**config.mk**
```make
export PLATFORM = asap7
export DESIGN_NAME = if_stage
export DESIGN_NICKNAME = d
export VERILOG_FILES = /design/src/rtl/cpu_pkg.sv /design/src/rtl/if_id_reg.sv /design/src/rtl/if_stage.sv
export SDC_FILE = /design/constraint.sdc
export NUM_CORES = 1
export LEC_CHECK = 0
export BUFFER_PORTS_ARGS = -buffer_cell BUFx4_ASAP7_75t_R
export CAP_MARGIN = 5
export CORE_MARGIN = 1
export CORE_UTILIZATION = 47
export CORNER = TC
export CTS_CLUSTER_DIAMETER = 40
export CTS_CLUSTER_SIZE = 8
export DETAILED_ROUTE_END_ITERATION = 6
export PLACE_DENSITY = 0.88
export SLEW_MARGIN = 0
export SYNTH_ARGS = -nofsm -noshare
export SYNTH_HDL_FRONTEND = slang
export SYNTH_HIERARCHICAL = 1
export SYNTH_MINIMUM_KEEP_SIZE = 0
export SYNTH_SLANG_ARGS = --single-unit
```
**constraint.sdc**
```tcl
# times in ps, capacitances in fF
create_clock -name clk -period 300 [get_ports clk]
set_clock_uncertainty 15 [all_clocks]
set_input_delay 15 -clock clk [delete_from_list [all_inputs] [get_ports clk]]
set_output_delay 15 -clock clk [all_outputs]
set_load 0.5 [all_outputs]
```
**src/rtl/cpu_pkg.sv**
```systemverilog
// cpu_pkg: shared CPU constants (opcodes, extender modes, reset PC) and the extender-mode predecode
// Used by the fetch stage, the immediate extender and the controller.
package cpu_pkg;
    localparam logic [5:0]  OP_ANDI = 6'h0C;
    localparam logic [5:0]  OP_ORI  = 6'h0D;
    localparam logic [5:0]  OP_XORI = 6'h0E;
    localparam logic [5:0]  OP_LUI  = 6'h0F;
    localparam logic [31:0] RESET_PC_DEFAULT = 32'h0000_3000;
    typedef enum logic [1:0] {
        EXT_ZERO = 2'd0,
        EXT_SIGN = 2'd1,
        EXT_LUI  = 2'd2,
        EXT_RSVD = 2'd3
    } ext_sel_t;
    // Logical immediates zero-extend, lui shifts into the upper half, everything else sign-extends.
    function automatic ext_sel_t ext_mode(input logic [5:0] op);
        return (op == OP_ANDI || op == OP_ORI || op == OP_XORI) ? EXT_ZERO :
               (op == OP_LUI) ? EXT_LUI : EXT_SIGN;
    endfunction
endpackage

```
**src/rtl/if_id_reg.sv**
```systemverilog
// if_id_reg: IF/ID pipeline register with flush (bubble), stall (hold) and valid tracking
// Ports: clk, reset (sync, active-high); stall holds, flush loads a bubble (flush wins);
//        instr_in/pc_in/ext_in are the fetched word, its PC and its predecoded extender mode;
//        instr/pc/ext_sel/valid are the registered D-stage copies.
module if_id_reg
    import cpu_pkg::*;
#(
    parameter logic [31:0] RESET_PC  = RESET_PC_DEFAULT,
    parameter logic [31:0] NOP_INSTR = 32'h0000_0000
) (
    input  logic        clk,
    input  logic        reset,
    input  logic        stall,
    input  logic        flush,
    input  logic [31:0] instr_in,
    input  logic [31:0] pc_in,
    input  logic [1:0]  ext_in,
    output logic [31:0] instr,
    output logic [31:0] pc,
    output logic [1:0]  ext_sel,
    output logic        valid
);
    // A flushed slot keeps the PC of the squashed fetch so the bubble stays traceable.
    always_ff @(posedge clk) begin
        if (reset) begin
            instr   <= NOP_INSTR;
            pc      <= RESET_PC;
            ext_sel <= EXT_SIGN;
            valid   <= 1'b0;
        end else if (flush) begin
            instr   <= NOP_INSTR;
            pc      <= pc_in;
            ext_sel <= EXT_SIGN;
            valid   <= 1'b0;
        end else if (!stall) begin
            instr   <= instr_in;
            pc      <= pc_in;
            ext_sel <= ext_in;
            valid   <= 1'b1;
        end
    end
endmodule

```
**src/rtl/if_stage.sv**
```systemverilog
// if_stage: instruction fetch stage (PC, next-PC select, extender predecode, IF/ID register)
// Ports: clk, reset (sync, active-high); im_addr/im_rdata combinational instruction memory;
//        stall_D, flush_D, redirect_en, redirect_pc from the D stage / hazard unit;
//        instr_D, pc_D, pc8_D, imm16_D, ext_sel_D, valid_D towards the D stage.
module if_stage
    import cpu_pkg::*;
#(
    parameter logic [31:0] RESET_PC  = RESET_PC_DEFAULT,
    parameter logic [31:0] NOP_INSTR = 32'h0000_0000
) (
    input  logic        clk,
    input  logic        reset,
    output logic [31:0] im_addr,
    input  logic [31:0] im_rdata,
    input  logic        stall_D,
    input  logic        flush_D,
    input  logic        redirect_en,
    input  logic [31:0] redirect_pc,
    output logic [31:0] instr_D,
    output logic [31:0] pc_D,
    output logic [31:0] pc8_D,
    output logic [15:0] imm16_D,
    output logic [1:0]  ext_sel_D,
    output logic        valid_D
);
    logic [31:0] pc;
    logic [31:0] pc_next;
    logic [1:0]  ext_f;
    // A redirect during a stall is dropped; the D stage re-asserts it once the stall clears.
    // The delay slot is never squashed here, so the redirect only steers the PC.
    always_comb pc_next = stall_D ? pc :
                          redirect_en ? (redirect_pc & ~32'd3) : pc + 32'd4;
    always_ff @(posedge clk) begin
        if (reset) pc <= RESET_PC;
        else       pc <= pc_next;
    end
    assign im_addr = pc;
    assign ext_f   = ext_mode(im_rdata[31:26]);
    if_id_reg #(
        .RESET_PC (RESET_PC),
        .NOP_INSTR(NOP_INSTR)
    ) u_if_id (
        .clk     (clk),
        .reset   (reset),
        .stall   (stall_D),
        .flush   (flush_D),
        .instr_in(im_rdata),
        .pc_in   (pc),
        .ext_in  (ext_f),
        .instr   (instr_D),
        .pc      (pc_D),
        .ext_sel (ext_sel_D),
        .valid   (valid_D)
    );
    assign pc8_D   = pc_D + 32'd8;
    assign imm16_D = instr_D[15:0];
endmodule

```
**asap7_excerpts/config.mk**
```make
# From asap7/config.mk (excerpt)
# The design's config.mk overrides what is set with ?=.
export DONT_USE_CELLS          = *x1p*_ASAP7* *xp*_ASAP7*
export DONT_USE_CELLS          += SDF* ICG*
export MIN_ROUTING_LAYER       ?= M2
export MIN_CLK_ROUTING_LAYER   ?= M4
export MAX_ROUTING_LAYER       ?= M7
```
**asap7_excerpts/tech.lef**
```lef
# From asap7/lef/asap7_tech_1x_201209.lef (excerpt)
LAYER M2
  TYPE ROUTING ;
  DIRECTION HORIZONTAL ;
  WIDTH 0.018 ;
  PITCH 0.045 0.036 ;
END M2
LAYER M3
  TYPE ROUTING ;
  DIRECTION VERTICAL ;
  PITCH 0.036 ;
  WIDTH 0.018 ;
END M3
LAYER M4
  TYPE ROUTING ;
  DIRECTION HORIZONTAL ;
  PITCH 0.048 ;
  WIDTH 0.024 ;
END M4
LAYER M5
  TYPE ROUTING ;
  DIRECTION VERTICAL ;
  PITCH 0.048 ;
  WIDTH 0.024 ;
END M5
LAYER M6
  TYPE ROUTING ;
  DIRECTION HORIZONTAL ;
  PITCH 0.064 ;
  WIDTH 0.032 ;
END M6
LAYER M7
  TYPE ROUTING ;
  DIRECTION VERTICAL ;
  PITCH 0.064 ;
  WIDTH 0.032 ;
  TYPE ROUTING ;
  DIRECTION VERTICAL ;
END M7
# From asap7/lef/asap7sc7p5t_28_R_1x_220121a.lef (excerpt)
SITE asap7sc7p5t
  CLASS CORE ;
  SIZE 0.054 BY 0.270 ;
END asap7sc7p5t
```
**asap7_excerpts/setRC.tcl**
```tcl
# From asap7/setRC.tcl (excerpt)
# kohm/um and fF/um, for estimates until the routed wires are extracted.
set_layer_rc -layer M2 -resistance 4.62311E-02 -capacitance 1.84542E-01
set_layer_rc -layer M3 -resistance 3.63251E-02 -capacitance 1.53955E-01
set_layer_rc -layer M4 -resistance 2.03083E-02 -capacitance 1.89434E-01
set_layer_rc -layer M5 -resistance 1.93005E-02 -capacitance 1.71593E-01
set_layer_rc -layer M6 -resistance 1.18619E-02 -capacitance 1.76146E-01
set_layer_rc -layer M7 -resistance 1.25311E-02 -capacitance 1.47030E-01
set_wire_rc -signal -resistance 3.23151E-02 -capacitance 1.73323E-01
set_wire_rc -clock -resistance 5.13971E-02 -capacitance 1.44549E-01
```
**asap7_excerpts/cells.lib**
```liberty
/* An excerpt, not the whole library; the values are those that the flow read. Cells: for some kinds
   of gate, the type with the most instances after synthesis of run 1. It also covers part of the
   worst setup path after layout of run 1. Some of that path's arcs have their delay table, with
   only the index points near the path's slews and loads. Where several tables fit an arc's edges,
   the slowest sets its delay; tables that set no delay on this path are left out. Units and nominal
   conditions, the same in each file, are given once. Other cells, attributes and tables are
   omitted. */
/* asap7/lib/NLDM/asap7sc7p5t_INVBUF_RVT_TT_nldm_220122.lib.gz */
library (asap7sc7p5t_INVBUF_RVT_TT_nldm_211120) {
  delay_model : table_lookup;
  capacitive_load_unit (1,ff);
  leakage_power_unit : "1pW";
  time_unit : "1ps";
  voltage_unit : "1V";
  nom_temperature : 25;
  nom_voltage : 0.7;
  operating_conditions (PVT_0P7V_25C) {
    process : 1;
    temperature : 25;
    voltage : 0.7;
  }
  lu_table_template (delay_template_7x7_x1) {
    variable_1 : input_net_transition;
    variable_2 : total_output_net_capacitance;
  }
  cell (BUFx4f_ASAP7_75t_R) {
    area : 0.11664;
    pin (Y) {
      direction : output;
      function : "A";
      timing () {
        related_pin : "A";
        timing_sense : positive_unate;
        timing_type : combinational;
        cell_rise (delay_template_7x7_x1) {
          index_1 ("10, 20, 40");
          index_2 ("2.88, 5.76");
          values ( \
            "18.1406, 21.4667", \
            "21.4466, 24.7324", \
            "26.5543, 29.9432" \
          );
        }
      }
    }
    pin (A) {
      direction : input;
      capacitance : 1.00419;
    }
  }
  cell (INVx1_ASAP7_75t_R) {
    area : 0.04374;
    leakage_power () {
      value : 51.1588;
    }
    pin (Y) {
      direction : output;
      function : "!A";
      timing () {
        related_pin : "A";
        timing_sense : negative_unate;
        timing_type : combinational;
        cell_rise (delay_template_7x7_x1) {
          index_1 ("5, 10, 20");
          index_2 ("0.72, 1.44");
          values ( \
            "6.90715, 9.84125", \
            "8.69936, 11.6159", \
            "11.5932, 15.2686" \
          );
        }
      }
    }
    pin (A) {
      direction : input;
      capacitance : 0.619928;
    }
  }
}
/* asap7/lib/NLDM/asap7sc7p5t_OA_RVT_TT_nldm_211120.lib.gz */
library (asap7sc7p5t_OA_RVT_TT_nldm_211120) {
  cell (OA211x2_ASAP7_75t_R) {
    area : 0.11664;
    leakage_power () {
      value : 158.446;
    }
    pin (Y) {
      direction : output;
      function : "(A1 * B * C) + (A2 * B * C)";
    }
    pin (A1) {
      direction : input;
      capacitance : 0.488092;
    }
    pin (A2) {
      direction : input;
      capacitance : 0.516908;
    }
    pin (B) {
      direction : input;
      capacitance : 0.393812;
    }
    pin (C) {
      direction : input;
      capacitance : 0.404454;
    }
  }
}
/* asap7/lib/NLDM/asap7sc7p5t_SEQ_RVT_TT_nldm_220123.lib */
library (asap7sc7p5t_SEQ_RVT_TT_nldm_220123) {
  lu_table_template (delay_template_7x7) {
    variable_1 : input_net_transition;
    variable_2 : total_output_net_capacitance;
  }
  cell (DFFHQNx1_ASAP7_75t_R) {
    area : 0.2916;
    leakage_power () {
      value : 229.737;
    }
    pin (QN) {
      direction : output;
      function : "IQN";
      timing () {
        related_pin : "CLK";
        timing_sense : non_unate;
        timing_type : rising_edge;
        cell_fall (delay_template_7x7) {
          index_1 ("20, 40");
          index_2 ("0.72, 1.44, 2.88");
          values ( \
            "50.4067, 55.6394, 63.9543", \
            "56.0443, 61.2689, 69.5821" \
          );
        }
      }
    }
    pin (CLK) {
      direction : input;
      capacitance : 0.474736;
    }
    pin (D) {
      direction : input;
      capacitance : 0.558822;
    }
    ff (IQN,IQNN) {
      clocked_on : "CLK";
      next_state : "!D";
    }
  }
}
/* asap7/lib/NLDM/asap7sc7p5t_SIMPLE_RVT_TT_nldm_211120.lib.gz */
library (asap7sc7p5t_SIMPLE_RVT_TT_nldm_211120) {
  lu_table_template (delay_template_7x7_x1) {
    variable_1 : input_net_transition;
    variable_2 : total_output_net_capacitance;
  }
  cell (AND4x1_ASAP7_75t_R) {
    area : 0.10206;
    pin (Y) {
      direction : output;
      function : "(A * B * C * D)";
      timing () {
        related_pin : "C";
        timing_sense : positive_unate;
        timing_type : combinational;
        cell_rise (delay_template_7x7_x1) {
          index_1 ("5, 10, 20");
          index_2 ("0.72, 1.44, 2.88, 5.76");
          values ( \
            "29.1227, 33.2844, 40.2622, 52.5366", \
            "30.149, 34.2981, 41.2794, 53.57", \
            "31.9729, 36.1195, 43.0939, 55.3747" \
          );
        }
      }
    }
    pin (A) {
      direction : input;
      capacitance : 0.59462;
    }
    pin (B) {
      direction : input;
      capacitance : 0.552521;
    }
    pin (C) {
      direction : input;
      capacitance : 0.549304;
    }
    pin (D) {
      direction : input;
      capacitance : 0.567779;
    }
  }
  cell (AND5x1_ASAP7_75t_R) {
    area : 0.11664;
    pin (Y) {
      direction : output;
      function : "(A * B * C * D * E)";
      timing () {
        related_pin : "E";
        timing_sense : positive_unate;
        timing_type : combinational;
        cell_rise (delay_template_7x7_x1) {
          index_1 ("10, 20, 40");
          index_2 ("5.76, 11.52");
          values ( \
            "61.6169, 85.1596", \
            "63.2084, 86.7433", \
            "65.7611, 89.3145" \
          );
        }
      }
    }
    pin (A) {
      direction : input;
      capacitance : 0.515454;
    }
    pin (B) {
      direction : input;
      capacitance : 0.467662;
    }
    pin (C) {
      direction : input;
      capacitance : 0.466734;
    }
    pin (D) {
      direction : input;
      capacitance : 0.468173;
    }
    pin (E) {
      direction : input;
      capacitance : 0.505024;
    }
  }
  cell (XOR2x2_ASAP7_75t_R) {
    area : 0.16038;
    pin (Y) {
      direction : output;
      function : "(A * !B) + (!A * B)";
      timing () {
        related_pin : "B";
        timing_sense : negative_unate;
        timing_type : combinational;
        when : "A";
        cell_fall (delay_template_7x7_x1) {
          index_1 ("10, 20");
          index_2 ("1.44, 2.88");
          values ( \
            "27.749, 30.7431", \
            "29.9044, 32.8951" \
          );
        }
      }
    }
    pin (A) {
      direction : input;
      capacitance : 0.920837;
    }
    pin (B) {
      direction : input;
      capacitance : 0.972031;
    }
  }
}
```
Use of the excerpt's cells after synthesis of run 1
- cells by type (cell ; number ; area (um^2)):
    INVx1 ; 107 ; 4.680
    DFFHQNx1 ; 97 ; 28.285
    OA211x2 ; 75 ; 8.748
    XOR2x2 ; 20 ; 3.208
    AND5x1 ; 7 ; 0.816
    AND4x1 ; 5 ; 0.510
    other types (33) ; 348 ; 33.855
    all cells ; 659 ; 80.103

Slew, load and delay along the final worst setup path of run 1
Extracted parasitics: loads include the wires, and delays are computed at the effective capacitance, not at the whole load.
- kind: register to output
- launch clock arrival: 68.0 ps
- arcs (cell ; arc ; edges ; wire delay to the input (ps) ; input transition (ps) ; load capacitance (fF) ; arc delay (ps)):
    DFFHQNx1 ; CLK to QN ; rise to fall ; 0.0 ; 31.2 ; 0.68 ; 53.2
    INVx1 ; A to Y ; fall to rise ; 0.1 ; 18.0 ; 1.27 ; 13.6
    AND4x1 ; C to Y ; rise to rise ; 0.1 ; 16.0 ; 2.33 ; 39.5
    AND4x2 ; D to Y ; rise to rise ; 0.4 ; 28.9 ; 2.67 ; 43.5
    BUFx4f ; A to Y ; rise to rise ; 0.4 ; 22.7 ; 5.64 ; 25.1
    AND5x1 ; E to Y ; rise to rise ; 0.4 ; 16.9 ; 1.00 ; 43.3
    XOR2x2 ; B to Y ; rise to fall ; 0.1 ; 18.6 ; 0.69 ; 28.1
    BUFx4 ; A to Y ; fall to fall ; 0.1 ; 9.5 ; 0.98 ; 25.3
- data arrival time: 341.2 ps
- data required time: 270.0 ps
- path slack: -71.2 ps

==> summary.txt, run 1 <==
M3 Routed Length: 1064 um
Largest area contributor in the netlist: DFFHQNx1
Setup WS post-layout: -71.18 ps
Placed Area: 105.6 um2
HPWL Detailed: 1607 um
Max-Cap Viols: 0
Number of global-route vias before repair: 6711
Syn Area/Cell: 0.1216 um2
Power per standard cell area: 7801 nW/um2
CTS tree: done
Finish-stage setup viols: 25
DR iter-0 viols: 258
RSZ-0062 raised after global routing: true
Layout Cells excl Fill: 1098
H-Tree Depth: 3
DR WL/cell: 1.989 um
CP delay by family, top: simple AND/OR/NAND/NOR gates
Max incr delay on CP: 53 ps
Area Growth Syn to Fin: 46.76%
Core ar.: 168.7 um2
Mapped Area: 80.10 um2
Hold Fails Final Rpt: 1
HP Class: in2reg
Crit path cell chain: INVx1 -> AND4x1 -> AND4x2 -> BUFx4f -> AND5x1 -> XOR2x2 -> BUFx4
# rows: 48
WP buf/inv: 3
Post-route ant nets: 0
Worst setup SP type: flip-flop
Least-Margin Pin Slew: 152.9 ps
Status: complete, but fails checks
Max Slew Vio Count: 0
Final Instance Area: 117.6 um2
WP data required: 270 ps
Synth Register Bits: 97
Global Route Usage Sum: 11.42%
Setup TNS: -1081 ps
Clock root cell: BUFx4
Failing checks: hold timing, setup timing
Final WL: 2184 um
GRT overflow: 0
Most frequent cells in the layout: BUFx4 (206), INVx1 (103), BUFx2 (100), DFFHQNx1 (97), OA211x2 (75)
Number of diodes: 0
First-pass iteration count of the detailed router: 4
Max Fclk: 2694 MHz
Netlist cell types: 39
Die W: 15.05 um
Final GP Congestion: 0.5578
Relative slew slack: 52.23%
Top-area cell type share of the netlist area: 35.31%
CTS Buf Count: 9
Wire length on M4: 276 um
Crit path time final: 371.2 ps
Post-route M2 wirelength: 750 um
Reg2reg setup slack: -0.4 ps
Async set-or-reset flop fraction in the synthesized netlist: 0%
Overall die area: 226.6 um2
Reg clk slew, reported paths: 33 ps
Vias per cell: 6.751
Crit path kind: reg2out
Ports: 216
Peak supply drop: 3874 uV
Layout cell share with drive strength beyond 1: 60.28%
Critical path peak fanout: 6
Starting Density: 47.49%
Top FF cell, synth: DFFHQNx1
CTS Buffer Depth: 2
Arr. time, crit path: 341 ps
Inst Count DP: 973
Crit path max-delay cell type: DFFHQNx1
Clock Latency Late Sink: 69 ps
Synthesis warning total: 33
Commonest non-fill, non-tap cell in the layout: BUFx4
Die Y: 15.05 um
Fin nets: 1066
Sequential area share after synthesis: 35.31%
Largest net degree at the start of global routing: 70
Tcrit/Tclk final: 123.7%
Syn Inst Count: 659
Nature of the critical path endpoint: output port
Vias: 7413
Fin Hold WS: -0.02231 ps
First-pass GRT wire length: 3353 um
Port Buffers: 211
Leak Pwr: 125.2 nW
Largest cells by area after synthesis: DFFHQNx1 (35%), OA211x2 (11%), AO21x1 (6.7%), INVx1 (5.8%), OR2x2 (4.7%)
Fillers: 729
DRC: 0
CTS sink cnt: 97
layout make-up:
class,count,area [um2],share of cell area [%]
clock buffers,11,1.560,1.327
flip-flops and latches,97,28.29,24.06
tie cells,4,0.1750,0.1488
inverters,108,4.811,4.093
well taps,96,2.799,2.381
multi-input cells,391,42.82,36.43
repair buffers,386,36.58,31.12
clock inverters,5,0.5249,0.4465
per-layer routing:
layer / part of all wire (%) / global-route usage, %
M2: 34 / 25.69
M4: 13 / 4.002
M7: 0 / 0
M3: 49 / 22.71
M6: 0 / 0
M5: 4.2 / 3.207
sequential cells by signal (all words and copies together), names as in the netlist:
signal           cells
u_if_id/instr       32
u_if_id/valid        1
im_addr             30
u_if_id/ext_sel      2
u_if_id/pc          32
kinds of logic (layout without fill, tap and decap cells):
kind of cell / count (synthesis) / after routing / synth area share (%)
AOI/OAI and AO/OA: 192 / 192 / 25.97
DFF: 97 / 97 / 35.31
and+or+nand+nor: 169 / 169 / 20.19
xor gates and xnor gates: 30 / 30 / 6.025
other: 1 / 4 / 0.05461
buffers and inverters: 170 / 510 / 12.45
worst min-delay path: stages:
cell and delay (ps):
BUFx2 15, BUFx4 24, BUFx2 19, OAI21x1 12
AOI221x1 15
per-stage QoR:
step / setup slack [ps] / total power [W] / utilization, % / hold slack (ps)
after floorplan: -19.45 / 0.0005517 / - / 5.730
after global placement: -9.940 / 0.0006471 / 62.64 / 36.45
after detailed placement: -13.65 / 0.0006489 / 62.64 / 36.54
after CTS: -78.06 / 0.0009121 / 68.27 / 0.2270
after global routing: -84.61 / 0.0009413 / 69.70 / 0.1011
final: -71.18 / 0.0009171 / 69.70 / -0.02231
synthesized netlist by cell type (7+ instances only):
master      n
INVx1     107
DFFHQNx1   97
OA211x2    75
AO21x1     61
BUFx2      50
OR2x2      43
NAND2x1    27
OR3x1      25
OA21x2     21
XOR2x2     20
OR4x1      17
AND3x1     13
OAI21x1    12
AOI21x1    11
XNOR2x2     9
AND2x2      8
AND5x1      7
BUFx3       7
where the power goes:
| part | switching, W | internal, W |
|---|---|---|
| Combinational | 0.0000972 | 0.000151 |
| Clock | 0.000145 | 0.000112 |
| Sequential | 0.00000841 | 0.000403 |
| Total | 0.000251 | 0.000666 |
worst paths after layout:
check / startpoint / endpoint / cells past startpoint
max: u_if_id/pc[10] / pc8_D[17] / 7
min: redirect_pc[25] / im_addr[25] / 5
max reg2reg: im_addr[12] / im_addr[30] / 6
min reg2reg: u_if_id/valid / u_if_id/valid / 2
repair_timing:
| action | in CTS | in global routing |
|---|---|---|
| hold buffers | 86 | 14 |
| setup buffers | 4 | 5 |
| resized for setup | 22 | 20 |
| endpoints found under the setup margin | 33 | 30 |
| endpoints found under the hold margin | 61 | 12 |
| pin swaps | 20 | 14 |
No activity file was read; power rests on OpenSTA's default activity.
==> run 2: changes to the inputs <==
==> constraint.sdc (replaced) <==
# times in ps, capacitances in fF
create_clock -name clk -period 300 [get_ports clk]
set_clock_uncertainty 15 [all_clocks]
set_input_delay 75 -clock clk [delete_from_list [all_inputs] [get_ports clk]]
set_output_delay 75 -clock clk [all_outputs]
set_load 0.5 [all_outputs]
==> summary.txt, run 2 (same netlist as run 1, synthesis figures left out) <==
CTS Buf Count: 9
Crit path kind: reg2out
Setup TNS: -2661 ps
Vias per cell: 6.851
Hold bufs inserted after CTS: 0
DR iter-0 viols: 171
# rows: 48
Crit path time final: 429.9 ps
Failing checks: setup timing
Final Instance Area: 111.5 um2
Number of global-route vias before repair: 6392
CTS tree: done
Max Fclk: 2326 MHz
Die W: 15.05 um
Final GP Congestion: 0.5838
Clock Latency Late Sink: 68 ps
Status: complete, but fails checks
Starting Density: 47.49%
Critical path peak fanout: 4
Leak Pwr: 120.2 nW
Largest net degree at the start of global routing: 37
Most frequent cells in the layout: BUFx4 (203), INVx1 (97), DFFHQNx1 (96), OA211x2 (75), BUFx3 (75)
Die Y: 15.05 um
Placed Area: 107.0 um2
DRC: 0
Least-Margin Pin Slew: 101.3 ps
Final WL: 2052 um
Number of diodes: 0
Vias: 6926
Post-route ant nets: 0
Overall die area: 226.6 um2
Fin util: 66.09%
Power per standard cell area: 7939 nW/um2
Relative slew slack: 68.36%
Power, Total: 0.0008849 W
Arr. time, crit path: 340 ps
Layout cell share with drive strength beyond 1: 57.16%
Reg clk slew, reported paths: 30 ps
Port Buffers: 211
Clock root cell: BUFx4
R2r worst-path depth: 5
First-pass iteration count of the detailed router: 4
Number of stages on the worst hold path: 2
Max Slew Vio Count: 0
Core ar.: 168.7 um2
Ports: 216
H-Tree Depth: 3
Fin nets: 979
HPWL Detailed: 1612 um
CTS sink cnt: 97
WP data required: 210 ps
Fillers: 876
Nature of the critical path endpoint: output port
Global Route Usage Sum: 10.65%
Max-Cap Viols: 0
HP Class: in2reg
Finish-stage setup viols: 31
First-pass GRT wire length: 3133 um
GRT overflow: 0
Setup WS post-layout: -129.9 ps
Peak supply drop: 4058 uV
RSZ-0062 raised after global routing: true
CTS Buffer Depth: 2
DR WL/cell: 2.030 um
Commonest non-fill, non-tap cell in the layout: BUFx4
Tcrit/Tclk final: 143.3%
Area Growth Syn to Fin: 39.15%
Hold Fails Final Rpt: 0
Worst setup SP type: flip-flop
-- run 2: changes by cell type in the layout (fill, tap and decap cells not counted), sizes merged --
cell  before  now
BUF      397  309
INV      113  114
-- run 2: where the power goes --
part	internal [W]	switching [W]
Clock	0.0000995	0.000142
Combinational	0.000139	0.0000923
Sequential	0.000403	0.00000860
-- run 2: worst paths after layout --
path	slack [ps]	start	to
hold / removal	23	reset	u_if_id/pc[12]
setup reg to reg	-15	im_addr[2]	im_addr[31]
hold reg to reg	51	u_if_id/ext_sel[0]	u_if_id/ext_sel[0]
setup / recovery	-130	u_if_id/pc[3]	pc8_D[31]
-- run 2: per-layer routing --
layer	vias up	GRT usage [%]	wire, um
M3	512	20.42	933
M2	3524	23.10	716
M5	2	5.652	167
M4	156	3.132	234
M6	0	0	0
M7	-	0	0
M1	2732	-	-
-- run 2: timing repair --
item	4_1_cts	5_1_grt
pin swaps	21	21
setup buffers	5	4
endpoints found under the setup margin	37	42
gates resized for setup	22	32
-- run 2: area by class of cell --
class	instances	area (um2)	share of cell area [%]
multi-input cells	391	42.65	38.26
clock buffers	10	1.356	1.216
clock inverters	6	0.5832	0.5232
tie cells	4	0.1750	0.1570
repair buffers	299	30.71	27.55
flip-flops and latches	97	28.30	25.39
well taps	96	2.799	2.511
inverters	108	4.899	4.395
-- run 2: through the flow --
stage	std cells	setup WS (ps)	hold slack, ps
2_1_floorplan	662	-58.90	47.14
3_3_place_gp	986	-64.20	50.31
3_5_place_dp	986	-67.01	52.07
4_1_cts	1007	-141.5	20.39
5_1_grt	1011	-145.0	19.41
6_report	1011	-129.9	22.64
-- run 2: critical path, stage by stage, from the launching register on --
cell and delay [ps]:
DFFHQNx1 57, INVx2 12, AND4x2 42, AND4x2 39, AND5x2 40, AND5x2 39, XOR2x1 24, BUFx4f 18
